### config.mk
export PLATFORM = ihp-sg13g2
export DESIGN_NAME = id_hazard_ctrl
export DESIGN_NICKNAME = d
export VERILOG_FILES = /design/src/rtl/id_hazard_ctrl.sv
export SDC_FILE = /design/constraint.sdc
export NUM_CORES = 1
export LEC_CHECK = 0
export ABC_AREA = 0
export BUFFER_PORTS_ARGS = -buffer_cell sg13g2_buf_1
export CAP_MARGIN = 20
export CORE_MARGIN = 24
export CORE_UTILIZATION = 35
export CTS_CLUSTER_DIAMETER = 150
export DETAILED_ROUTE_END_ITERATION = 12
export HOLD_SLACK_MARGIN = 0.02
export PLACE_DENSITY_LB_ADDON = 0.12
export SLEW_MARGIN = 40
export SYNTH_ARGS = -nofsm -noshare
export SYNTH_HDL_FRONTEND = slang
export SYNTH_SLANG_ARGS = --single-unit
### constraint.sdc
create_clock -name i_clk -period 2.57 [get_ports i_clk]
set_clock_uncertainty 0.05 [all_clocks]
set_input_delay 0.1285 -clock i_clk [delete_from_list [all_inputs] [get_ports i_clk]]
set_output_delay 0.1285 -clock i_clk [all_outputs]
set_load 0.005 [all_outputs]
### src/rtl/id_hazard_ctrl.sv
// Hazard/sequencing controller beside ID: load-use stalls, branch flushes,
// post-reset bubble fill, data-memory freeze with timeout, perf counters.
module id_hazard_ctrl #(
    parameter int CNT_W       = 16,
    parameter int INIT_CYCLES = 2,
    parameter int MEM_TIMEOUT = 256
) (
    input  logic             i_clk,
    input  logic             i_rst_n,
    input  logic             i_idValid,
    input  logic [4:0]       i_idRs1,
    input  logic [4:0]       i_idRs2,
    input  logic             i_exMemRead,
    input  logic [4:0]       i_exRd,
    input  logic             i_brTaken,
    input  logic             i_memBusy,
    output logic             o_pcEn,
    output logic             o_ifidEn,
    output logic             o_ifidFlush,
    output logic             o_idexFlush,
    output logic             o_pipeEn,
    output logic [1:0]       o_state,
    output logic             o_memErr,
    output logic [CNT_W-1:0] o_stallCnt,
    output logic [CNT_W-1:0] o_flushCnt
);

    localparam int IW = (INIT_CYCLES > 1) ? $clog2(INIT_CYCLES) : 1;
    localparam int WW = $clog2(MEM_TIMEOUT);
    localparam logic [IW-1:0] INIT_LAST = IW'(INIT_CYCLES - 1);
    localparam logic [WW-1:0] WAIT_LAST = WW'(MEM_TIMEOUT - 1);

    typedef enum logic [1:0] {
        S_INIT = 2'b00,
        S_RUN  = 2'b01,
        S_WAIT = 2'b10
    } state_t;

    state_t            state;
    state_t            state_nxt;
    logic [IW-1:0]     init_cnt;
    logic [WW-1:0]     wait_cnt;
    logic              lu;
    logic              stall_evt;
    logic              flush_evt;
    logic              active;

    assign lu = i_exMemRead & i_idValid & (i_exRd != 5'd0) &
                ((i_idRs1 == i_exRd) | (i_idRs2 == i_exRd));

    assign active  = (state == S_RUN) | (state == S_WAIT);
    assign o_state = state;

    always_comb begin
        state_nxt   = state;
        o_pcEn      = 1'b0;
        o_ifidEn    = 1'b1;
        o_ifidFlush = 1'b1;
        o_idexFlush = 1'b1;
        o_pipeEn    = 1'b1;
        stall_evt   = 1'b0;
        flush_evt   = 1'b0;
        case (state)
            S_RUN, S_WAIT: begin
                // Freeze outranks a taken branch; EX re-presents it later.
                if (i_memBusy) begin
                    o_ifidEn    = 1'b0;
                    o_ifidFlush = 1'b0;
                    o_idexFlush = 1'b0;
                    o_pipeEn    = 1'b0;
                    stall_evt   = 1'b1;
                    state_nxt   = S_WAIT;
                end else begin
                    state_nxt = S_RUN;
                    if (i_brTaken) begin
                        o_pcEn    = 1'b1;
                        flush_evt = 1'b1;
                    end else if (lu) begin
                        o_ifidEn    = 1'b0;
                        o_ifidFlush = 1'b0;
                        stall_evt   = 1'b1;
                    end else begin
                        o_pcEn      = 1'b1;
                        o_ifidFlush = 1'b0;
                        o_idexFlush = 1'b0;
                    end
                end
            end
            S_INIT: begin
                if (init_cnt == INIT_LAST) begin
                    state_nxt = S_RUN;
                end
            end
            default: state_nxt = S_INIT;
        endcase
    end

    always_ff @(posedge i_clk or negedge i_rst_n) begin
        if (!i_rst_n) begin
            state    <= S_INIT;
            init_cnt <= '0;
        end else begin
            state <= state_nxt;
            if (state == S_INIT && init_cnt != INIT_LAST) begin
                init_cnt <= init_cnt + 1'b1;
            end
        end
    end

    // Wait counter parks at its last value; the error flag is sticky anyway.
    always_ff @(posedge i_clk or negedge i_rst_n) begin
        if (!i_rst_n) begin
            wait_cnt <= '0;
            o_memErr <= 1'b0;
        end else if (active && i_memBusy) begin
            if (wait_cnt == WAIT_LAST) begin
                o_memErr <= 1'b1;
            end else begin
                wait_cnt <= wait_cnt + 1'b1;
            end
        end else begin
            wait_cnt <= '0;
        end
    end

    always_ff @(posedge i_clk or negedge i_rst_n) begin
        if (!i_rst_n) begin
            o_stallCnt <= '0;
            o_flushCnt <= '0;
        end else begin
            if (stall_evt && o_stallCnt != '1) begin
                o_stallCnt <= o_stallCnt + 1'b1;
            end
            if (flush_evt && o_flushCnt != '1) begin
                o_flushCnt <= o_flushCnt + 1'b1;
            end
        end
    end

endmodule

Word-level counts from Yosys, hierarchy flattened
Cells that the tools add are included.
{"block": "word_totals", "regBits": 44, "inputBits": 21, "out_inout_bits": 40, "elab_cells": 56}
{"block": "op_classes", "n_addsub": 4, "n_eq_ne": 9, "muxes": 23, "n_bitwise": 6, "reduce_logical": 8}
{"op": "16-bit by 1-bit adder with 16-bit output (second input constant)", "n": 2}
{"op": "16-bit inequality test (second input constant)", "n": 2}
{"op": "1-bit two-way mux", "n": 18}
{"op": "8-bit two-way mux", "n": 2}
{"op": "5-bit == test", "n": 2}
{"op": "8-bit by 1-bit adder with 8-bit output (second input constant)", "n": 1}
{"op": "8-bit == test (second input constant)", "n": 1}
{"op": "5-bit nonzero test", "n": 1}
{"op": "1-bit logical AND", "n": 4}
{"op": "2-bit two-way mux", "n": 2}
{"op": "2-bit inequality test (second input constant)", "n": 2}
{"op": "2-bit one-hot mux with 2 select lines", "n": 1}
{"op": "1-bit AND", "n": 3}
{"op": "2-bit by 1-bit == test with 1-bit output (second input constant)", "n": 1}
{"op": "2-bit == test (second input constant)", "n": 1}
{"op": "2-bit zero test", "n": 1}
{"op": "1-bit bitwise OR", "n": 2}
{"op": "2-bit AND reduction", "n": 1}
{"op": "2-bit OR reduction", "n": 1}
{"op": "1-bit adder (second input constant)", "n": 1}
{"op": "1-bit inverter", "n": 1}

Logic depth before layout (Yosys ltp)
Gate-level depths: netlist (run 1).
{"block": "logic_depth", "ltp_word": 8, "ltp_mapped": 7, "mapped_depth_nobuf": 6}

Least setup slack after synthesis (run 1)
No wires, ideal clock.
{"block": "synth_timing", "path_type": "reg-to-reg", "startpoint": "register state[1] (netlist: o_state[1])", "endpoint": "register o_stallCnt[13]", "setup_ns": 0.123, "t_arrival_ns": 1.230, "t_required_ns": 2.397, "path_slack_ns": 1.167, "stages_incl_launch_ff": 7, "synth_period_minus_slack_ns": 1.403, "path_cell_list": "dfrbpq_1 -> xor2_1 -> and4_1 -> nand4_1 -> o21ai_1 -> nand4_1 -> xnor2_1"}
{"block": "synth_between", "elab_chain_cells": 4}
{"item": "start, declared", "line_no": "39", "text": "state_t state;"}
{"item": "start signal, assigned", "line_no": "103", "text": "state <= state_nxt;"}
{"item": "2-bit by 1-bit == test with 1-bit output or 2-bit == test (tied branches)", "line_no": "63", "text": "case (state)"}
{"item": "2-bit OR reduction (*)", "line_no": "63"}
{"item": "1-bit two-way mux (*)", "line_no": "63"}
{"item": "1-bit logical AND (*)", "line_no": "131", "text": "if (stall_evt && o_stallCnt != '1) begin"}
{"item": "end signal, assigned", "line_no": "132", "text": "o_stallCnt <= o_stallCnt + 1'b1;"}
{"item": "end, declared", "line_no": "24", "text": "output logic [CNT_W-1:0] o_stallCnt,"}
Mark *: on every way between the ends. The rest lies on a longest branch, timed or not.
A chain may end at the register's enable or synchronous reset.

Final worst setup path (run 1)
Same ends and word-level chain as after synthesis.

==> impl_metrics.py, run 1 <==
metrics = {
    "route": {
        "drt-initial-drc-count": 48,
        "wl_per_cell_microns": 25.8,
        "drcViolationCount": 0,
        "drt-vias-per-instance": 5.80,
        "final_antenna_net_count": 0,
        "vias": 1637,
        "drt_pass1_iterations": 4,
        "drt_wl_total_microns": 7280,
    },
    "power": {
        "power.leakage_nw": 407,
        "power_density_mw_per_mm2": 387,
        "vdd_ir_drop_max_v": 0.00264,
    },
    "sta": {
        "finalCriticalPeriod_ns": 1.59,
        "relSlewSlack_pct": 86.0,
        "fin_setup_tns_ns": 0,
        "timing.final.crit_share_pct": 61.9,
        "rsz0062_at_grt": "false",
        "hold_violations": 0,
        "drv_fanout": 0,
        "setup_viol": 0,
        "max_freq_mhz": 628,
        "slew_violations": 0,
        "tightestPinTransition_ns": 0.351,
    },
    "logic_synthesis": {
        "syn_inst": 202,
        "syn-num-nets": 223,
        "synth_top_area_cell": "dfrbpq_1",
        "syn_area_per_cell_sq_um": 19.1,
        "synth_comb_area_leader": "simple AND/OR/NAND/NOR gates",
        "ys_seq_area_share_pct": 56.0,
        "synth_area_leaders": "dfrbpq_1 (56%), xnor2_1 (9.4%), xor2_1 (6.4%)",
        "synth_top_area_share_pct": 56.0,
        "synth_seq_cells": 44,
        "yosysUniqueCellTypes": 26,
        "synth_xor_area_share_pct": 15.8,
        "netlist_area_sq_mm": 0.00385,
        "synth-simple-area-share_pct": 21.9,
        "ys.warnings.count": 1,
        "synthMuxAreaShare_pct": 0.471,
        "synth_compound_area_share_pct": 4.24,
    },
    "clocking": {
        "cts_setup_buffers": 0,
        "cts_made_buffers": 9,
        "holdBufCountCts": 0,
        "tritoncts": "done",
        "cts_resized": 0,
        "htreeDepth": 3,
        "clockBufferDepth": 2,
        "clock_latency_ns": 0.23,
        "numClockSinks": 44,
        "cts-root-buf": "buf_4",
        "clkTransAtPathRegs_ns": 0.05,
    },
    "worst_setup_path": {
        "worstPathRequired_ns": 2.63,
        "critical_path_peak_fanout": 7,
        "crit_arrival_ns": 1.66,
        "critPathKind": "reg2reg",
        "start_kind": "flop",
        "critPathCaptureType": "flop",
        "reg2regPathDepth": 6,
    },
    "die": {
        "num_io_pins": 61,
        "fp.dieH_microns": 153,
        "core_sq_mm": 0.0107,
        "die_area_sq_mm": 0.0234,
        "die_x_microns": 153,
        "initial_core_util_pct": 36.0,
        "num_tap_cells": 0,
        "rows": 27,
    },
    "finish": {
        "syn_to_final_growth_pct": 16.6,
        "final_area_sq_mm": 0.00449,
        "regArea_sq_mm": 0.00216,
        "final_common_cell": "buf_1",
        "fin_nets": 301,
        "fill_cells": 650,
        "drive_gt1_share_pct": 4.26,
        "final_core_util_pct": 42.0,
        "multi_input_area_sq_mm": 0.00163,
        "layout_common_cells": "buf_1 (69), dfrbpq_1 (44), xnor2_1 (25)",
        "antennaDiodeCount": 0,
    },
    "grt": {
        "grtUsageTotal_pct": 4.49,
        "grt_pass1_vias": 1772,
        "antenna_found_initial": 0,
        "grt-ovfl-total": 0,
        "grt_pass1_wl_microns": 11600,
        "grt_max_degree": 9,
    },
    "status": {
        "status": "finished, final reports clean",
    },
    "placed_design": {
        "io_buffer_count": 60,
        "postPlaceCellArea_sq_mm": 0.00433,
        "hpwl_microns": 5800,
        "gp_congestion": 0.507,
    },
    "run": {
        "drv_cap": 0,
    },
    "worst_hold_path": {
        "hold_class": "in2async",
    },
}
==> critical path: stages, from the launching register on <==
cell,delay (ns)
dfrbpq_1,0.25
xor2_1,0.22
and4_1,0.22
nand4_1,0.11
o21ai_1,0.31
nand4_1,0.20
xnor2_1,0.12
==> stage by stage <==
stage / hold slack (ns) / instances / power [mW] / setup WS [ns]
6_report: 0.110 / 282 / 1.74 / 0.979
2_1_floorplan: 0.176 / 202 / 1.30 / 1.17
3_5_place_dp: 0.222 / 269 / 1.47 / 0.980
3_3_place_gp: 0.217 / 269 / 1.47 / 1.04
5_1_grt: 0.107 / 282 / 1.83 / 0.821
4_1_cts: 0.107 / 282 / 1.76 / 0.970
==> cell families (layout without fill, tap and decap cells) <==
| logic type | Yosys count | after routing |
|---|---|---|
| compound gates | 16 | 16 |
| flops | 44 | 44 |
| buf+inv | 10 | 90 |
| simple gates | 89 | 89 |
| mux | 1 | 1 |
| xor+xnor | 42 | 42 |
==> state kept, by name, summed over array words and instances (netlist names) <==
name / count
init_cnt: 1
o_flushCnt: 16
o_memErr: 1
o_stallCnt: 16
o_state: 2
wait_cnt: 8
==> cells in the mapped netlist <==
cell type  count
a22oi_1        1
nand2b_1       3
xor2_1        17
and3_2         1
and3_1         6
a21o_1         3
nand2_1       14
mux2_1         1
a21oi_2        1
buf_1          2
nor2b_1        1
nand4_1       11
xnor2_1       25
inv_1          8
nand3_1       14
nor4_1         2
nand3b_1       2
nor3_1         6
nor2_1        15
o21ai_1        8
dfrbpq_1      44
and2_1         6
a21oi_1        3
or2_1          2
and4_1         5
nand2b_2       1
==> routing by layer <==
metal / routed length, microns / GRT usage, % / vias up
Metal5: 0 / 0 / -
Metal4: 48 / 0 / 0
Metal3: 3130 / 7.11 / 18
Metal2: 4090 / 11.3 / 733
Metal1: - / - / 886
==> path summary, 6_finish.rpt <==
check | start | end | slack (ns)
min reg2reg | o_memErr$_DFFE_PN0P_ | o_memErr$_DFFE_PN0P_ | 0.23
min in group i_clk | i_memBusy | o_state[1]$_DFFE_PN0P_ | 0.12
max | o_state[1]$_DFFE_PN0P_ | o_stallCnt[13]$_DFFE_PN0P_ | 0.98
max reg2reg | o_state[1]$_DFFE_PN0P_ | o_stallCnt[13]$_DFFE_PN0P_ | 0.98
max in group asynchronous | i_rst_n | wait_cnt[2]$_DFFE_PN0P_ | 1.70
min | i_rst_n | o_stallCnt[8]$_DFFE_PN0P_ | 0.11
==> final cells by class <==
cell class	count	share of cell area (%)
sequential	44	48.0
multi-input combinational	148	36.4
timing repair buffer	69	11.2
clock buffer	9	2.91
clock inverter	4	0.485
inverter	8	0.970
==> report_power, final <==
part / switching [mW] / total, mW / internal, mW
Combinational: 0.171 / 0.310 / 0.139
Clock: 0.155 / 0.289 / 0.133
Sequential: 0.0715 / 1.14 / 1.07
Note: power is estimated with default switching activity, not from simulation.
==> inputs of run 2 (changes only) <==
==> constraint.sdc (replaced) <==
create_clock -name i_clk -period 1.5 [get_ports i_clk]
set_clock_uncertainty 0.05 [all_clocks]
set_input_delay 0.075 -clock i_clk [delete_from_list [all_inputs] [get_ports i_clk]]
set_output_delay 0.075 -clock i_clk [all_outputs]
set_load 0.005 [all_outputs]
==> impl_metrics.py, run 2 (synthesis gave the netlist of run 1 again) <==
metrics = {
    "status": {
        "status": "finished, final reports clean",
    },
    "grt": {
        "grt_pass1_vias": 1811,
        "grt_max_degree": 9,
        "busiest_layer": "Metal2",
        "metal4_usage_pct": 0,
        "grt_pass1_wl_microns": 11800,
        "gr-usage-metal3_pct": 6.81,
        "grt-ovfl-total": 0,
        "antenna_found_initial": 0,
        "grtUsageTotal_pct": 4.48,
        "use_metal2_pct": 11.7,
    },
    "route": {
        "route.metal4.wl_microns": 23,
        "wl_per_cell_microns": 24.3,
        "drcViolationCount": 0,
        "drt-initial-drc-count": 59,
        "drt_wl_total_microns": 7250,
        "final_antenna_net_count": 0,
        "dr_wl_metal3_microns": 3040,
        "drt_pass1_iterations": 4,
        "drt-vias-per-instance": 5.48,
        "vias": 1632,
        "wl_metal2_microns": 4190,
    },
    "sta": {
        "max_freq_mhz": 726,
        "relSlewSlack_pct": 89.0,
        "finalCriticalPeriod_ns": 1.38,
        "rsz0062_at_grt": "false",
        "drv_fanout": 0,
        "setup_viol": 0,
        "slew_violations": 0,
        "timing.final.crit_share_pct": 91.9,
        "fin_setup_tns_ns": 0,
        "tightestPinTransition_ns": 0.276,
        "hold_violations": 0,
    },
    "worst_setup_path": {
        "critical_path_peak_fanout": 7,
        "critPathCaptureType": "flop",
        "path_cells": "and4_1 -> and4_2 -> nand4_1 -> o21ai_1 -> buf_2 -> nand4_1 -> xnor2_1",
        "crit_arrival_ns": 1.44,
        "worstPathRequired_ns": 1.56,
        "crit_path_max_incr_delay_ns": 0.21,
        "cpMaxStageDelayCell": "dfrbpq_2",
        "cpMostUsedCell": "nand4_1",
        "critPathKind": "reg2reg",
        "start_kind": "flop",
    },
    "finish": {
        "drive_gt1_share_pct": 8.05,
        "syn_to_final_growth_pct": 20.7,
        "instances_no_fill": 298,
        "antennaDiodeCount": 0,
        "top_regs": "o_flushCnt (16), o_stallCnt (16), wait_cnt (8)",
        "layout_common_cells": "buf_1 (78), dfrbpq_1 (42), xnor2_1 (25)",
        "final_common_cell": "buf_1",
        "fin_nets": 317,
    },
    "power": {
        "clkPwrFrac_pct": 15.8,
        "p_sw_mw": 0.686,
        "p_sw_share_pct": 22.4,
        "power_density_mw_per_mm2": 659,
        "power.internal_mw": 2.38,
        "vdd_ir_drop_max_v": 0.00563,
        "combPwrFrac_pct": 21.5,
        "power.leakage_nw": 396,
        "seq_power_share_pct": 62.6,
    },
    "clocking": {
        "cts_made_buffers": 9,
        "clockBufferDepth": 2,
        "holdBufCountCts": 0,
        "htreeDepth": 3,
        "numClockSinks": 44,
        "clkTransAtPathRegs_ns": 0.05,
        "clock_latency_ns": 0.23,
        "cts-root-buf": "buf_4",
        "tritoncts": "done",
    },
    "run": {
        "drv_cap": 0,
    },
    "placed_design": {
        "gp_congestion": 0.510,
        "dp_cells": 280,
        "hpwl_microns": 5900,
        "io_buffer_count": 60,
    },
    "die": {
        "num_tap_cells": 0,
        "num_io_pins": 61,
        "die_area_sq_mm": 0.0234,
        "initial_core_util_pct": 36.0,
        "fp.dieH_microns": 153,
        "rows": 27,
        "die_x_microns": 153,
        "core_sq_mm": 0.0107,
    },
    "worst_hold_path": {
        "hold_class": "in2reg",
    },
}
-- run 2: cell count changes in the layout (fill, tap and decap cells not counted), sizes merged --
cell  previous run  this run
buf             78        94
-- run 2: worst max-delay path, delay by kind of cell (launching register included) --
family                    cells  cell delay (ns)
and+or+nand+nor               4             0.62
xor gates and xnor gates      1             0.11
AOI/OAI and AO/OA             1             0.12
DFF                           1             0.21
buffers and inverters         1             0.14
-- run 2: path summary, 6_finish.rpt --
kind | slack [ns] | cells past startpoint | start | endpoint
setup / recovery | 0.12 | 7 | o_stallCnt[2]$_DFFE_PN0P_ | o_stallCnt[10]$_DFFE_PN0P_
hold / removal | 0.07 | 2 | i_memBusy | o_state[1]$_DFFE_PN0P_
setup reg to reg | 0.12 | 7 | o_stallCnt[2]$_DFFE_PN0P_ | o_stallCnt[10]$_DFFE_PN0P_
hold reg to reg | 0.24 | 2 | o_memErr$_DFFE_PN0P_ | o_memErr$_DFFE_PN0P_
max in group asynchronous | 0.93 | 3 | i_rst_n | wait_cnt[7]$_DFFE_PN0P_
min in group asynchronous | 0.12 | 1 | i_rst_n | o_flushCnt[11]$_DFFE_PN0P_
-- run 2: area by class of cell --
type,count,area [sq um]
clock inverter,4,21.8
clock buffer,9,131
fill,647,6030
multi-input combinational,148,1640
timing repair buffer,85,650
inverter,8,45.4
sequential,44,2160
-- run 2: what timing repair did --
item                       in CTS  in global routing
setup buffers                   0                  5
setup endpoints to repair       1                 16
gates resized for setup         1                  7
pin swaps                       1                  7
-- run 2: per-stage QoR --
stage               setup slack [ns]  total power, mW  hold slack [ns]  utilization (%)  cell area (sq um)
global route                 0.00659             3.23           0.0766             43.5               4650
finish                         0.122             3.06           0.0708             43.5               4650
global placement              0.0310             2.55            0.220             41.4               4430
CTS                          0.00398             3.04           0.0536             42.9               4580
floorplan                     0.0971             2.23            0.122                -               3850
detailed placement            0.0252             2.56            0.226             41.4               4430
-- run 2: power groups by stage --
stage / Combinational, mW / Clock, mW / Sequential, mW
6_report: 0.659 / 0.485 / 1.92
4_1_cts: 0.620 / 0.501 / 1.92
3_3_place_gp: 0.611 / 0 / 1.94
3_5_place_dp: 0.614 / 0 / 1.94
5_1_grt: 0.746 / 0.551 / 1.94
2_1_floorplan: 0.277 / 0 / 1.96
-- run 2: routing by layer --
layer,vias to the layer above,share of wire (%)
Metal5,-,0
Metal1,916,-
Metal3,7,42
Metal2,709,58
Metal4,0,0.32
==> inputs of run 3 (changes only) <==
--- a/config.mk
+++ b/config.mk
@@ -13,7 +13,6 @@
 export CTS_CLUSTER_DIAMETER = 150
 export DETAILED_ROUTE_END_ITERATION = 12
 export HOLD_SLACK_MARGIN = 0.02
-export PLACE_DENSITY_LB_ADDON = 0.12
 export SLEW_MARGIN = 40
 export SYNTH_ARGS = -nofsm -noshare
 export SYNTH_HDL_FRONTEND = slang
==> constraint.sdc (replaced) <==
create_clock -name i_clk -period 1.6 [get_ports i_clk]
set_clock_uncertainty 0.05 [all_clocks]
set_input_delay 0.08 -clock i_clk [delete_from_list [all_inputs] [get_ports i_clk]]
set_output_delay 0.08 -clock i_clk [all_outputs]
set_load 0.005 [all_outputs]
==> impl_metrics.py, run 3 (synthesis gave the netlist of run 1 again) <==
metrics = {
    "sta": {
        "drv_fanout": 0,
        "relSlewSlack_pct": 89.5,
        "tightestPinTransition_ns": 0.263,
        "max_freq_mhz": 676,
        "hold_ws_ns": 0.0365,
        "fin_setup_tns_ns": 0,
        "setup_viol": 0,
        "timing.final.crit_share_pct": 92.5,
        "finalCriticalPeriod_ns": 1.48,
        "rsz0062_at_grt": "false",
        "slew_violations": 0,
        "hold_violations": 0,
    },
    "status": {
        "status": "finished, final reports clean",
    },
    "route": {
        "dr_wl_metal3_microns": 3360,
        "drt-initial-drc-count": 77,
        "wl_metal2_microns": 4250,
        "wl_per_cell_microns": 26.1,
        "final_antenna_net_count": 0,
        "drcViolationCount": 0,
        "drt_wl_total_microns": 7640,
        "route.metal4.wl_microns": 29,
        "drt-vias-per-instance": 5.52,
        "drt_pass1_iterations": 4,
        "vias": 1618,
    },
    "grt": {
        "grtUsageTotal_pct": 4.59,
        "grt-ovfl-total": 0,
        "grt_pass1_wl_microns": 11700,
        "grt_max_degree": 9,
        "grt_pass1_vias": 1725,
        "antenna_found_initial": 0,
    },
    "power": {
        "power.leakage_nw": 397,
        "finalPower_mw": 2.83,
        "vdd_ir_drop_max_v": 0.00573,
        "power_density_mw_per_mm2": 618,
    },
    "clocking": {
        "clkTransAtPathRegs_ns": 0.05,
        "cts-root-buf": "buf_4",
        "clock_latency_ns": 0.24,
        "cts_made_buffers": 9,
        "tritoncts": "done",
        "clockBufferDepth": 2,
        "holdBufCountCts": 0,
        "numClockSinks": 44,
        "htreeDepth": 3,
    },
    "worst_setup_path": {
        "r2r_end": "o_flushCnt[12]$_DFFE_PN0P_",
        "critical_path_peak_fanout": 6,
        "start_kind": "flop",
        "critPathKind": "reg2reg",
        "crit_arrival_ns": 1.54,
        "reg2regPathDepth": 7,
        "rr_startpoint": "o_state[1]$_DFFE_PN0P_",
        "reg2reg_slack_ns": 0.12,
        "critPathCaptureType": "flop",
        "worstPathRequired_ns": 1.66,
    },
    "placed_design": {
        "gp_congestion": 0.524,
        "postPlaceCellArea_sq_mm": 0.00436,
        "hpwl_microns": 6030,
        "io_buffer_count": 60,
    },
    "die": {
        "fp.dieH_microns": 153,
        "initial_core_util_pct": 36.0,
        "num_tap_cells": 0,
        "core_sq_mm": 0.0107,
        "die_x_microns": 153,
        "num_io_pins": 61,
        "rows": 27,
        "die_area_sq_mm": 0.0234,
    },
    "worst_hold_path": {
        "hold_class": "in2async",
    },
    "finish": {
        "final_common_cell": "buf_1",
        "fill_cells": 664,
        "drive_gt1_share_pct": 5.80,
        "top_regs": "o_flushCnt (16), o_stallCnt (16), wait_cnt (8)",
        "syn_to_final_growth_pct": 19.0,
        "layout_common_cells": "buf_1 (76), dfrbpq_1 (44), xnor2_1 (25)",
        "fin_nets": 312,
        "final_area_sq_mm": 0.00458,
        "antennaDiodeCount": 0,
    },
    "run": {
        "drv_cap": 0,
    },
}
run 3: cell types whose count changed in the layout (fill, tap and decap cells not counted):
cell	before	now
and4_1	4	5
buf_8	1	0
dfrbpq_1	42	44
and4_2	1	0
buf_1	78	76
buf_4	10	9
inv_1	11	12
inv_2	1	0
dfrbpq_2	2	0
buf_2	5	4
run 3: worst max-delay path by stage:
stage	start	to	slack, ns
6_report	o_state[1]$_DFFE_PN0P_	o_flushCnt[12]$_DFFE_PN0P_	0.12
5_1_grt	o_state[1]$_DFFE_PN0P_	o_flushCnt[4]$_DFFE_PN0P_	0.02
4_1_cts	o_state[1]$_DFFE_PN0P_	o_ifidEn	0.06
3_5_place_dp	o_state[1]$_DFFE_PN0P_	o_stallCnt[3]$_DFFE_PN0P_	0.09
3_3_place_gp	o_state[1]$_DFFE_PN0P_	o_stallCnt[3]$_DFFE_PN0P_	0.13
2_1_floorplan	o_state[1]$_DFFE_PN0P_	o_stallCnt[13]$_DFFE_PN0P_	0.20
run 3: power breakdown:
part           total [mW]  switching (mW)  internal [mW]
clock               0.465           0.251          0.214
sequential           1.83           0.119           1.72
combinational       0.530           0.278          0.252
run 3: worst max-delay path, cell delays in order, from the launching register on:
cell	delay, ns
dfrbpq_1	0.25
xor2_1	0.18
buf_1	0.13
nand3b_1	0.19
a21o_1	0.20
nor2_2	0.10
nand4_1	0.14
xnor2_1	0.12
run 3: per-layer routing:
metal	share of wire (%)	global-route usage, %	vias up
Metal3	44	7.20	7
Metal2	56	11.7	698
Metal4	0.38	0	0
Metal5	0	0	-
Metal1	-	-	913
run 3: final cells by class:
type / instances / area [sq um] / area share [%]
flip-flops and latches: 44 / 2160 / 47.1
multi-input cells: 148 / 1640 / 35.8
clock inverters: 4 / 21.8 / 0.476
clock buffers: 9 / 131 / 2.85
repair buffers: 80 / 588 / 12.8
inverters: 8 / 43.5 / 0.951
run 3: repair_timing:
action | in CTS | in global routing
pin swaps | 0 | 1
setup buffers | 1 | 7
endpoints found under the setup margin | 1 | 7
gates resized for setup | 0 | 3
run 3: through the flow:
step | cells | utilization [%] | worst slack (ns)
after floorplan | 202 | - | 0.197
after global placement | 272 | 40.8 | 0.129
after detailed placement | 272 | 40.8 | 0.0879
after CTS | 286 | 42.3 | 0.0586
after global routing | 293 | 42.9 | 0.0209
final | 293 | 42.9 | 0.121
